$ cat src/rtl/hdmi_capture_controller_pkg.sv
// hdmi_pkg: shared state type and default LCD geometry for the capture path.
// Exports capture_state_t, LCD_H_ACTIVE, LCD_V_ACTIVE and a packing check.
package hdmi_pkg;

    typedef enum logic [2:0] {
        IDLE,
        WAIT_VSYNC,
        CAPTURE,
        DONE,
        ERROR
    } capture_state_t;

    localparam int LCD_H_ACTIVE = 800;
    localparam int LCD_V_ACTIVE = 480;

    // The ingester packs 4 pixels into 3 words; a frame must end on a
    // word boundary.
    function automatic bit packsEvenly(int h, int v);
        return ((h * v) % 4) == 0;
    endfunction

endpackage

$ cat src/rtl/hdmi_capture_controller_sync_edge_detect.sv
// sync_edge_detect: registers a level and flags its rising/falling edges.
// Ports: i_clock, i_reset (sync, active-high), i_signal, o_rise, o_fall.
module sync_edge_detect (
    input  logic i_clock,
    input  logic i_reset,
    input  logic i_signal,
    output logic o_rise,
    output logic o_fall
);

    logic signalQ;

    always_ff @(posedge i_clock) begin
        if (i_reset) begin
            signalQ <= 1'b0;
        end else begin
            signalQ <= i_signal;
        end
    end

    assign o_rise = i_signal & ~signalQ;
    assign o_fall = ~i_signal & signalQ;

endmodule

$ cat src/rtl/hdmi_capture_controller.sv
// hdmi_capture_controller: frame sequencer gating the HDMI ingester/FIFO path.
// Ports: i_hdmiClock/i_reset, start/abort commands, vSync/DE/FIFO inputs;
// enable, busy, frameDone, sticky errors, pixel/line counters out.
module hdmi_capture_controller
    import hdmi_pkg::*;
#(
    parameter int H_ACTIVE          = LCD_H_ACTIVE,
    parameter int V_ACTIVE          = LCD_V_ACTIVE,
    parameter bit VSYNC_ACTIVE_HIGH = 1'b1,
    parameter bit CONTINUOUS        = 1'b0,
    localparam int PW = $clog2(H_ACTIVE + 1),
    localparam int LW = $clog2(V_ACTIVE + 1)
) (
    input  logic          i_hdmiClock,
    input  logic          i_reset,
    input  logic          i_start,
    input  logic          i_abort,
    input  logic          i_vSync,
    input  logic          i_de,
    input  logic          i_fifoFull,
    input  logic          i_dataValid,
    output logic          o_hdmiEnable,
    output logic          o_busy,
    output logic          o_frameDone,
    output logic          o_overflow,
    output logic          o_syncError,
    output logic [PW-1:0] o_pixelCount,
    output logic [LW-1:0] o_lineCount
);

    if (!packsEvenly(H_ACTIVE, V_ACTIVE)) begin : g_badGeometry
        $error("H_ACTIVE*V_ACTIVE must be a multiple of 4");
    end

    capture_state_t state, stateNext;
    logic [PW-1:0]  pixelNext;
    logic [LW-1:0]  lineNext;
    logic           overflowNext;
    logic           syncErrorNext;

    logic vsNorm;
    logic vsRise, vsFall;
    logic deRiseUnused, deFall;
    logic pixelsFull;

    assign vsNorm = VSYNC_ACTIVE_HIGH ? i_vSync : ~i_vSync;
    assign pixelsFull = (o_pixelCount == PW'(H_ACTIVE));

    sync_edge_detect u_vsEdge (
        .i_clock  (i_hdmiClock),
        .i_reset  (i_reset),
        .i_signal (vsNorm),
        .o_rise   (vsRise),
        .o_fall   (vsFall)
    );

    sync_edge_detect u_deEdge (
        .i_clock  (i_hdmiClock),
        .i_reset  (i_reset),
        .i_signal (i_de),
        .o_rise   (deRiseUnused),
        .o_fall   (deFall)
    );

    always_comb begin
        stateNext     = state;
        pixelNext     = o_pixelCount;
        lineNext      = o_lineCount;
        overflowNext  = o_overflow;
        syncErrorNext = o_syncError;
        unique case (state)
            IDLE: begin
                if (i_start) begin
                    stateNext     = WAIT_VSYNC;
                    pixelNext     = '0;
                    lineNext      = '0;
                    overflowNext  = 1'b0;
                    syncErrorNext = 1'b0;
                end
            end
            WAIT_VSYNC: begin
                if (i_abort) begin
                    stateNext = IDLE;
                end else if (vsFall) begin
                    // Frame boundary: counters restart for this frame.
                    stateNext = CAPTURE;
                    pixelNext = '0;
                    lineNext  = '0;
                end
            end
            CAPTURE: begin
                if (i_abort) begin
                    stateNext = IDLE;
                end else if (i_fifoFull && i_dataValid) begin
                    stateNext    = ERROR;
                    overflowNext = 1'b1;
                end else if (vsRise ||
                             (deFall && !pixelsFull) ||
                             (i_de && pixelsFull)) begin
                    stateNext     = ERROR;
                    syncErrorNext = 1'b1;
                end else if (deFall) begin
                    pixelNext = '0;
                    lineNext  = o_lineCount + 1'b1;
                    if (lineNext == LW'(V_ACTIVE)) begin
                        stateNext = DONE;
                    end
                end else if (i_de) begin
                    pixelNext = o_pixelCount + 1'b1;
                end
            end
            DONE: begin
                if (i_abort) begin
                    stateNext = IDLE;
                end else begin
                    stateNext = CONTINUOUS ? WAIT_VSYNC : IDLE;
                end
            end
            ERROR: begin
                if (i_abort) begin
                    stateNext = IDLE;
                end else if (i_start) begin
                    stateNext     = WAIT_VSYNC;
                    pixelNext     = '0;
                    lineNext      = '0;
                    overflowNext  = 1'b0;
                    syncErrorNext = 1'b0;
                end
            end
            default: begin
                stateNext = IDLE;
            end
        endcase
    end

    always_ff @(posedge i_hdmiClock) begin
        if (i_reset) begin
            state        <= IDLE;
            o_hdmiEnable <= 1'b0;
            o_busy       <= 1'b0;
            o_frameDone  <= 1'b0;
            o_overflow   <= 1'b0;
            o_syncError  <= 1'b0;
            o_pixelCount <= '0;
            o_lineCount  <= '0;
        end else begin
            state        <= stateNext;
            o_hdmiEnable <= (stateNext == CAPTURE);
            o_busy       <= (stateNext != IDLE);
            o_frameDone  <= (stateNext == DONE);
            o_overflow   <= overflowNext;
            o_syncError  <= syncErrorNext;
            o_pixelCount <= pixelNext;
            o_lineCount  <= lineNext;
        end
    end

endmodule

$ cat config.mk
export PLATFORM = ihp-sg13g2
export DESIGN_NAME = hdmi_capture_controller
export DESIGN_NICKNAME = d
export VERILOG_FILES = /design/src/rtl/hdmi_capture_controller_pkg.sv /design/src/rtl/hdmi_capture_controller_sync_edge_detect.sv /design/src/rtl/hdmi_capture_controller.sv
export SDC_FILE = /design/constraint.sdc
export NUM_CORES = 1
export LEC_CHECK = 0
export ABC_AREA = 1
export BUFFER_PORTS_ARGS = -buffer_cell sg13g2_buf_2
export CAP_MARGIN = 10
export CORE_MARGIN = 22
export CORE_UTILIZATION = 45
export DETAILED_ROUTE_END_ITERATION = 10
export PLACE_DENSITY = 0.67
export SLEW_MARGIN = 20
export SYNTH_ARGS = -nofsm -noshare
export SYNTH_HDL_FRONTEND = slang
export SYNTH_SLANG_ARGS = --single-unit
$ cat constraint.sdc
create_clock -name i_hdmiClock -period 1.6 [get_ports i_hdmiClock]
set_clock_uncertainty 0.05 [all_clocks]
set_input_delay 0.08 -clock i_hdmiClock [delete_from_list [all_inputs] [get_ports i_hdmiClock]]
set_output_delay 0.08 -clock i_hdmiClock [all_outputs]
set_load 0.005 [all_outputs]
==> results of run 1 <==
Yosys cell counts, types with 2 or more instances:
library cell and n:
nor2_1 51, dfrbpq_1 29, nand2_1 29, inv_1 27
a21oi_1 24, o21ai_1 14, nor3_1 12, nand3_1 10
nand2_2 4, nor2_2 4, inv_2 3, nor2b_2 3
nor3_2 3, buf_1 2, nor2b_1 2
power groups by stage:
stage	logic [mW]	registers (mW)	clock network, mW
after floorplan	0.0707	1.02	0
after global placement	0.107	1.02	0
after detailed placement	0.107	1.02	0
after CTS	0.111	1.01	0.393
after global routing	0.126	1.01	0.424
final	0.110	1.01	0.380
flip-flops by register name (all words and copies together) (netlist names):
name	count
o_busy	1
o_frameDone	1
o_hdmiEnable	1
o_lineCount	9
o_overflow	1
o_pixelCount	10
o_syncError	1
state	3
u_deEdge.signalQ	1
u_vsEdge.signalQ	1
routing by layer:
metal / vias to the layer above / global-route usage / part of all wire
Metal1: 880 / - / -
Metal2: 648 / 0.1345 / 0.55
Metal3: 16 / 0.07521 / 0.43
Metal4: 0 / 0 / 0.017
Metal5: - / 0 / 0
critical path, cell delays in order:
cell	delay [ns]
dlygate4sd3_1	0.36
buf_2	0.08
inv_1	0.05
nand2_1	0.10
o21ai_1	0.12
nand3_1	0.12
a21oi_1	0.13
nand2_2	0.13
buf_1	0.15
nor2_1	0.08
nor2_1	0.04
nor2_1	0.05
path summary, 6_finish.rpt:
| path | start | to | slack, ns |
|---|---|---|---|
| hold / removal | i_reset | o_pixelCount[2]$_SDFFE_PP0P_ | 0.02 |
| setup reg to reg | o_pixelCount[9]$_SDFFE_PP0P_ | o_pixelCount[9]$_SDFFE_PP0P_ | 0.18 |
| hold reg to reg | o_overflow$_SDFFE_PP0P_ | o_overflow$_SDFFE_PP0P_ | 0.23 |
| setup / recovery | i_vSync | o_pixelCount[9]$_SDFFE_PP0P_ | 0.15 |
kinds of logic (layout without fill, tap and decap cells):
family | count (synthesis) | in the layout | share of synthesized area
and+or+nand+nor | 122 | 122 | 0.3353
AOI/OAI and AO/OA | 40 | 40 | 0.1224
buffers and inverters | 33 | 86 | 0.06539
DFF | 29 | 29 | 0.4697
other | 1 | 29 | 0.002400
xor gates and xnor gates | 1 | 1 | 0.004799
metrics by stage:
step                      worst slack (ns)  hold slack [ns]
after floorplan                     0.3529          0.08872
after global placement              0.1903           0.2099
after detailed placement            0.1113           0.2105
after CTS                          0.09686         0.004285
after global routing             0.0005643         0.003725
final                               0.1495          0.01512
final cells by class:
| class | instances | area [sq um] |
|---|---|---|
| Clock buffer | 9 | 130.6 |
| Multi-Input combinational cell | 163 | 1399 |
| Fill cell | 378 | 2736 |
| Tie cell | 29 | 210.5 |
| Sequential cell | 29 | 1421 |
| Clock inverter | 3 | 16.33 |
| Inverter | 30 | 168.7 |
| Timing Repair Buffer | 44 | 395.5 |
repair_timing:
action                     4_1_cts  5_1_grt
hold buffers                     2        0
setup buffers                    0        1
hold endpoints to repair         1        0
gates resized for setup          0        1
setup endpoints to repair        0        6
==> flow_metrics.tcl, run 1 <==
set metrics [dict create \
    finalNonFillerCells 307 \
    p_int_mw 1.249 \
    final_cell_mix "51 x nor2_1, 32 x buf_2, 30 x inv_1" \
    critPathArrivalTime_ns 1.49 \
    critPathCaptureType "register" \
    port_buffers 31 \
    die_h_um 126.0 \
    avgViaCountPerCell 5.029 \
    p_seq_frac 0.673 \
    vdd_drop_max_uv 4320 \
    ys_ff_latch 29 \
    top_level_ports 32 \
    placed_area_sq_um 3553 \
    dr.pass1.iters 4 \
    die-area_sq_um 15870 \
    avgRoutedWirePerCell_um 17.81 \
    grt_usage 0.05054 \
    p_total_mw 1.499 \
    worstSetupStartpointType "primary input" \
    p_per_area_nw_per_um2 400.6 \
    period_share 0.9066 \
    ys_types 24 \
    floorplan.initialDensity 0.4669 \
    crit_type "in -> reg" \
    drt_iter0_drc 92 \
    crit_fanout 7 \
    ant_nets 0 \
    min_path_cells 2 \
    core_area_sq_um 6477 \
    switching_share 0.1665 \
    num_vias 1544 \
    ys_warn_count 1 \
    cts_tree "done" \
    pwr-share-comb 0.074 \
    tightest_slew_ns 0.1840 \
    grt_antenna_before_repair 0 \
    wl_metal3_um 2349 \
    grt_pass1_vias 1526 \
    min_path_type "in -> reg" \
    design_area_sq_um 3741 \
    maxCapViolCount 0 \
    htreeDepth 3 \
    utilization 0.5776 \
    worst_r2r_path_depth 11 \
    synth-seq-area-share 0.4697 \
    yosys.area.top_type "dfrbpq_1" \
    clockRootBuffer "buf_4" \
    grt_max_degree 9 \
    syn_inst 226 \
    taps 0 \
    routabilityCongestion 0.4961 \
    antenna_cells 0 \
    dp_hpwl_um 4392 \
    drt_wl_total_um 5469 \
    p_sw_uw 249.5 \
    clkLatencyLatePin_ns 0.22 \
    numPlacedInstances 292 \
    die_x_um 126.0 \
    syn-cell-area_sq_um 3025 \
    drive_gt1_frac 0.1922 \
    status "completed" \
    mostFrequentLayoutCell "nor2_1" \
    drv_fanout 0 \
    hold_viol 0 \
    syn_area_per_cell_sq_um 13.38 \
    cp.required_ns 1.64 \
    tns_ns 0 \
    wl_metal2_um 3026 \
    maxSlewHeadroom 0.9266 \
    grt_overflow_total 0 \
    metal4WireLength_um 93 \
    fmax_mhz 689.4 \
    setup_viol 0 \
    clkSinkCount 29 \
    route.detailed.drc 0 \
    synth_ff_type "dfrbpq_1" \
    min_period_ns 1.450 \
    num_rows 21 \
    cts_buffers 9 \
    netlist.area_leader.share 0.4697 \
    synth.area.top_cells "dfrbpq_1 47%, nor2_1 12%, a21oi_1 7.2%" \
    syn2layout_area_growth_pct 23.70 \
    grt_setup_unrepaired "no" \
    grt_pass1_wl_um 8791 \
    slew_violations 0 \
    nets 314 \
    path_clk_slew_ns 0.04 \
    p_leak_nw 183.6 \
    power_frac_clock 0.253 \
    clock_path_buffers 2 \
]
Power figures use the tool's default switching activity.
==> inputs of run 2 (changes only) <==
CORE_ASPECT_RATIO = 0.9   (was default)
==> run 2 against run 1 <==
  * First-iteration DRC count shrank 62%
  * Register-to-register slack got worse by 0.02 ns
  * Worst setup slack got worse by 0.0023 ns
  * Wire length grew 3.3%
  * Die area is essentially flat
  * Largest cell class unchanged
  * Highest routed layer unchanged
==> flow_metrics.tcl, run 2 (synthesis gave the netlist of run 1 again) <==
set metrics [dict create \
    status "completed" \
    antenna_cells 0 \
    grt_max_degree 9 \
    avgRoutedWirePerCell_um 18.46 \
    drt_wl_total_um 5648 \
    r2r-start "o_pixelCount[0]$_SDFFE_PP0P_" \
    worst_r2r_path_depth 12 \
    largest_register "o_pixelCount" \
    cts_buffers 9 \
    core_area_sq_um 6496 \
    cts_tree "done" \
    cp.required_ns 1.66 \
    p_sw_uw 257.9 \
    min_path_type "in -> reg" \
    post_cts_resize_count 0 \
    grt_pass1_wl_um 9093 \
    setup_ws_ns 0.1472 \
    worstSetupStartpointType "primary input" \
    clock_path_buffers 2 \
    worstHoldStart "i_de" \
    p_leak_nw 181.1 \
    grt_antenna_before_repair 0 \
    htreeDepth 3 \
    ant_nets 0 \
    num_vias 1505 \
    hold_viol 0 \
    tns_ns 0 \
    numPlacedInstances 289 \
    fmax_mhz 688.3 \
    drv_fanout 0 \
    port_buffers 31 \
    vdd_drop_max_uv 3580 \
    clkSinkCount 29 \
    critPathCaptureType "register" \
    tightest_slew_ns 0.2249 \
    wl_metal3_um 2449 \
    clockRootBuffer "buf_4" \
    die_h_um 121.8 \
    r2r_slack_ns 0.16 \
    largest_register_ffs 10 \
    num_rows 20 \
    min_path_cells 3 \
    grt_setup_unrepaired "no" \
    p_seq_frac 0.669 \
    metal4WireLength_um 105 \
    final_cell_mix "51 x nor2_1, 33 x buf_2, 30 x inv_1" \
    grt_pass1_vias 1549 \
    hold-path-endpoint "u_deEdge.signalQ$_SDFF_PP0_" \
    place_ws_ns 0.09757 \
    die_x_um 130.4 \
    clkLatencyLatePin_ns 0.22 \
    critPathArrivalTime_ns 1.51 \
    pwr-share-comb 0.074 \
    power_frac_clock 0.257 \
    crit_type "in -> reg" \
    r2r_end "o_pixelCount[9]$_SDFFE_PP0P_" \
    slew_violations 0 \
    wl_metal2_um 3094 \
    floorplan.initialDensity 0.4656 \
    dr.pass1.iters 4 \
    dp_hpwl_um 4425 \
    path_clk_slew_ns 0.04 \
    reg.largest.list "o_pixelCount (10), o_lineCount (9), state (3)" \
    p_per_area_nw_per_um2 402.7 \
    avgViaCountPerCell 4.918 \
    route.detailed.drc 0 \
    min_period_ns 1.453 \
    drive_gt1_frac 0.1961 \
    syn2layout_area_growth_pct 23.82 \
    grt_usage 0.05234 \
    maxCapViolCount 0 \
    crit_fanout 7 \
    nets 313 \
    period_share 0.9080 \
    whs_ns 0.03164 \
    setup_viol 0 \
    maxSlewHeadroom 0.9103 \
    mostFrequentLayoutCell "nor2_1" \
    p_int_mw 1.250 \
    routabilityCongestion 0.4975 \
    die-area_sq_um 15880 \
    finalNonFillerCells 306 \
    switching_share 0.1710 \
    top_level_ports 32 \
    drt_iter0_drc 35 \
    grt_overflow_total 0 \
    taps 0 \
]
-- run 2: changes by cell type in the layout (fill, tap and decap cells not counted) --
cell / change
buf_1: -3
buf_2: +1
dlygate4sd3_1: +1
-- run 2: final cells by class --
| type | instances | area [sq um] |
|---|---|---|
| Clock buffer | 9 | 130.6 |
| Timing Repair Buffer | 43 | 399.2 |
| Sequential cell | 29 | 1421 |
| Multi-Input combinational cell | 163 | 1399 |
| Clock inverter | 3 | 16.33 |
| Inverter | 30 | 168.7 |
| Fill cell | 392 | 2751 |
| Tie cell | 29 | 210.5 |
-- run 2: repair_timing --
item | in CTS | in global routing
setup buffers | 0 | 2
endpoints found under the setup margin | 0 | 8
hold endpoints to repair | 5 | 0
hold buffers | 3 | 0
-- run 2: how the worst max path moves through the flow --
stage / startpoint / to / slack [ns] / cells past startpoint
detailed placement: o_pixelCount[0]$_SDFFE_PP0P_ / o_pixelCount[6]$_SDFFE_PP0P_ / 0.1 / 9
floorplan: o_pixelCount[0]$_SDFFE_PP0P_ / o_pixelCount[3]$_SDFFE_PP0P_ / 0.35 / 9
global placement: o_pixelCount[9]$_SDFFE_PP0P_ / o_pixelCount[6]$_SDFFE_PP0P_ / 0.16 / 10
global route: o_pixelCount[0]$_SDFFE_PP0P_ / o_pixelCount[9]$_SDFFE_PP0P_ / 0.002 / 12
finish: i_vSync / o_pixelCount[6]$_SDFFE_PP0P_ / 0.15 / 11
CTS: o_pixelCount[0]$_SDFFE_PP0P_ / o_pixelCount[6]$_SDFFE_PP0P_ / 0.08 / 9
-- run 2: routing by layer --
layer | global-route usage | part of all wire | up-vias
Metal3 | 0.08003 | 0.43 | 16
Metal5 | 0 | 0 | -
Metal2 | 0.1384 | 0.55 | 615
Metal4 | 0 | 0.019 | 0
Metal1 | - | - | 874
-- run 2: stage by stage --
stage / util / area [sq um] / power (mW)
after floorplan: - / 3228 / 1.088
after global placement: 0.5439 / 3533 / 1.125
after detailed placement: 0.5439 / 3533 / 1.127
after CTS: 0.5740 / 3729 / 1.523
after global routing: 0.5765 / 3745 / 1.568
final: 0.5765 / 3745 / 1.508
-- run 2: worst max-delay path: stages --
cell and delay, ns:
dlygate4sd3_1 0.36, buf_2 0.07, inv_1 0.05, nand2_1 0.10, o21ai_1 0.12, nand3_1 0.11, a21oi_1 0.15, nand2_2 0.14
buf_1 0.16, o21ai_1 0.11, nor2_1 0.05
-- run 2: power by group through the flow --
stage	combinational, mW	clock [mW]	sequential [mW]
detailed placement	0.109	0	1.02
global route	0.128	0.432	1.01
global placement	0.107	0	1.02
finish	0.112	0.388	1.01
floorplan	0.0707	0	1.02
CTS	0.113	0.401	1.01
==> inputs of run 3 (changes only) <==
PLACE_DENSITY = 0.77   (was 0.67)
==> run 3 against run 2 <==
  * Register-to-register slack worse by 0.05 ns
  * Via count up 4.9%
  * Wire length up 4.2%
  * Core utilization up 0.34 points
  * Count of clock-buffer cells in the layout unchanged
  * Final cell count up 0.98%
  * Maximum frequency down 2.7%
  * Combinational power about the same
  * Critical path depth up 1
  * Global-route usage up 0.17 points
  * Critical path type is now reg -> reg
  * Highest routed layer unchanged
==> flow_metrics.tcl, run 3 (synthesis gave the netlist of run 1 again) <==
set metrics [dict create \
    ant_nets 0 \
    dr.pass1.iters 4 \
    fmax_mhz 669.6 \
    die-area_sq_um 15880 \
    r2r-start "o_pixelCount[9]$_SDFFE_PP0P_" \
    nets 316 \
    p_int_mw 1.251 \
    finalNonFillerCells 309 \
    crit_slowest_cell "dfrbpq_1" \
    top_level_ports 32 \
    slew_violations 0 \
    setup_ws_ns 0.1065 \
    antenna_cells 0 \
    p_leak_nw 182.6 \
    min_path_type "in -> reg" \
    htreeDepth 3 \
    num_rows 20 \
    path_clk_slew_ns 0.04 \
    grt_max_degree 9 \
    core_area_sq_um 6496 \
    avgRoutedWirePerCell_um 19.06 \
    largest_register_ffs 10 \
    period_share 0.9334 \
    hold_viol 0 \
    port_buffers 31 \
    syn2layout_area_growth_pct 24.53 \
    drt_wl_total_um 5888 \
    avgViaCountPerCell 5.110 \
    power_frac_clock 0.260 \
    die_h_um 121.8 \
    route.detailed.drc 0 \
    critPathArrivalTime_ns 1.55 \
    critPathCaptureType "register" \
    drv_fanout 0 \
    nFillCells 385 \
    grt_pass1_wl_um 9259 \
    grt_usage 0.05402 \
    routabilityCongestion 0.4943 \
    clkSinkCount 29 \
    final_cell_mix "51 x nor2_1, 33 x buf_2, 30 x inv_1" \
    crit_fanout 3 \
    drive_gt1_frac 0.1942 \
    switching_share 0.1757 \
    p_sw_uw 266.5 \
    status "completed" \
    utilization 0.5799 \
    r2r_end "o_busy$_SDFF_PP0_" \
    tightest_slew_ns 0.2285 \
    hold-path-endpoint "state[2]$_SDFF_PP0_" \
    crit_top_cell "nand2_1" \
    setup_viol 0 \
    pwr-share-comb 0.075 \
    taps 0 \
    worst_r2r_path_depth 12 \
    maxSlewHeadroom 0.9089 \
    worstSetupStartpointType "register" \
    whs_ns 0.04445 \
    p_seq_frac 0.665 \
    p_total_mw 1.517 \
    floorplan.initialDensity 0.4656 \
    largest_register "o_pixelCount" \
    die_x_um 130.4 \
    r2r_slack_ns 0.11 \
    design_area_sq_um 3767 \
    maxCapViolCount 0 \
    clkLatencyLatePin_ns 0.23 \
    cts_buffers 9 \
    min_period_ns 1.493 \
    mostFrequentLayoutCell "nor2_1" \
    metal4WireLength_um 93 \
    vdd_drop_max_uv 2947 \
    grt_pass1_vias 1596 \
    drt_iter0_drc 86 \
    tns_ns 0 \
    place_ws_ns 0.09974 \
    dp_hpwl_um 4592 \
    wl_metal2_um 3312 \
    clock_path_buffers 2 \
    cp.required_ns 1.66 \
    numPlacedInstances 289 \
    clockRootBuffer "buf_4" \
    wl_metal3_um 2482 \
    grt_antenna_before_repair 0 \
    p_per_area_nw_per_um2 402.8 \
    cts_tree "done" \
    grt_overflow_total 0 \
    worstHoldStart "i_abort" \
    placed_area_sq_um 3531 \
    reg.largest.list "o_pixelCount (10), o_lineCount (9), state (3)" \
    cp_cell_sequence "inv_2 > nor2_2 > nand4_1 > o21ai_1 > nand3_1 > buf_1 > buf_1 > nor2_1 > nand2_1 > nand2_1 > nand2_1 > nand2_1" \
    crit_type "reg -> reg" \
    min_path_cells 4 \
    num_vias 1579 \
    cp_slowest_stage_delay_ns 0.21 \
]
## run 3: cell types whose count changed in the layout (fill, tap and decap cells not counted)
cell	change
buf_1	+3
## run 3: power by group through the flow
stage / combinational (mW) / clock [mW] / sequential [mW]
final: 0.114 / 0.395 / 1.01
after global routing: 0.130 / 0.442 / 1.01
after CTS: 0.113 / 0.409 / 1.01
after detailed placement: 0.108 / 0 / 1.02
after global placement: 0.105 / 0 / 1.02
after floorplan: 0.0707 / 0 / 1.02
## run 3: worst max-delay path, delay by kind of cell (launching register included)
kind,cells,cell delay [ns]
AO/OA/AOI/OAI,1,0.16
flip-flops,1,0.21
AND/OR/NAND/NOR,8,0.70
buffers and inverters,3,0.26
## run 3: routing by layer
metal / track usage / vias to the layer above / part of all wire
Metal1: - / 888 / -
Metal2: 0.1418 / 670 / 0.56
Metal3: 0.08332 / 21 / 0.42
Metal4: 0 / 0 / 0.016
Metal5: 0 / - / 0
## run 3: final cells by class
cell class | instances | area [sq um] | area share
Tie cell | 29 | 210.5 | 0.05588
Inverter | 30 | 168.7 | 0.04480
Multi-Input combinational cell | 163 | 1399 | 0.3714
Clock inverter | 3 | 16.33 | 0.004335
Timing Repair Buffer | 46 | 420.9 | 0.1118
Sequential cell | 29 | 1421 | 0.3772
Clock buffer | 9 | 130.6 | 0.03468
## run 3: worst max path at each step
stage,to,start
global placement,o_pixelCount[7]$_SDFFE_PP0P_,o_pixelCount[0]$_SDFFE_PP0P_
detailed placement,o_pixelCount[7]$_SDFFE_PP0P_,o_pixelCount[0]$_SDFFE_PP0P_
CTS,o_pixelCount[7]$_SDFFE_PP0P_,o_pixelCount[0]$_SDFFE_PP0P_
global route,o_busy$_SDFF_PP0_,o_pixelCount[9]$_SDFFE_PP0P_
finish,o_busy$_SDFF_PP0_,o_pixelCount[9]$_SDFFE_PP0P_
floorplan,o_pixelCount[3]$_SDFFE_PP0P_,o_pixelCount[0]$_SDFFE_PP0P_
## run 3: repair_timing
action	CTS	global route
resized for setup	0	2
hold buffers	3	0
hold endpoints to repair	6	0
endpoints found under the setup margin	0	16
setup buffers	0	5
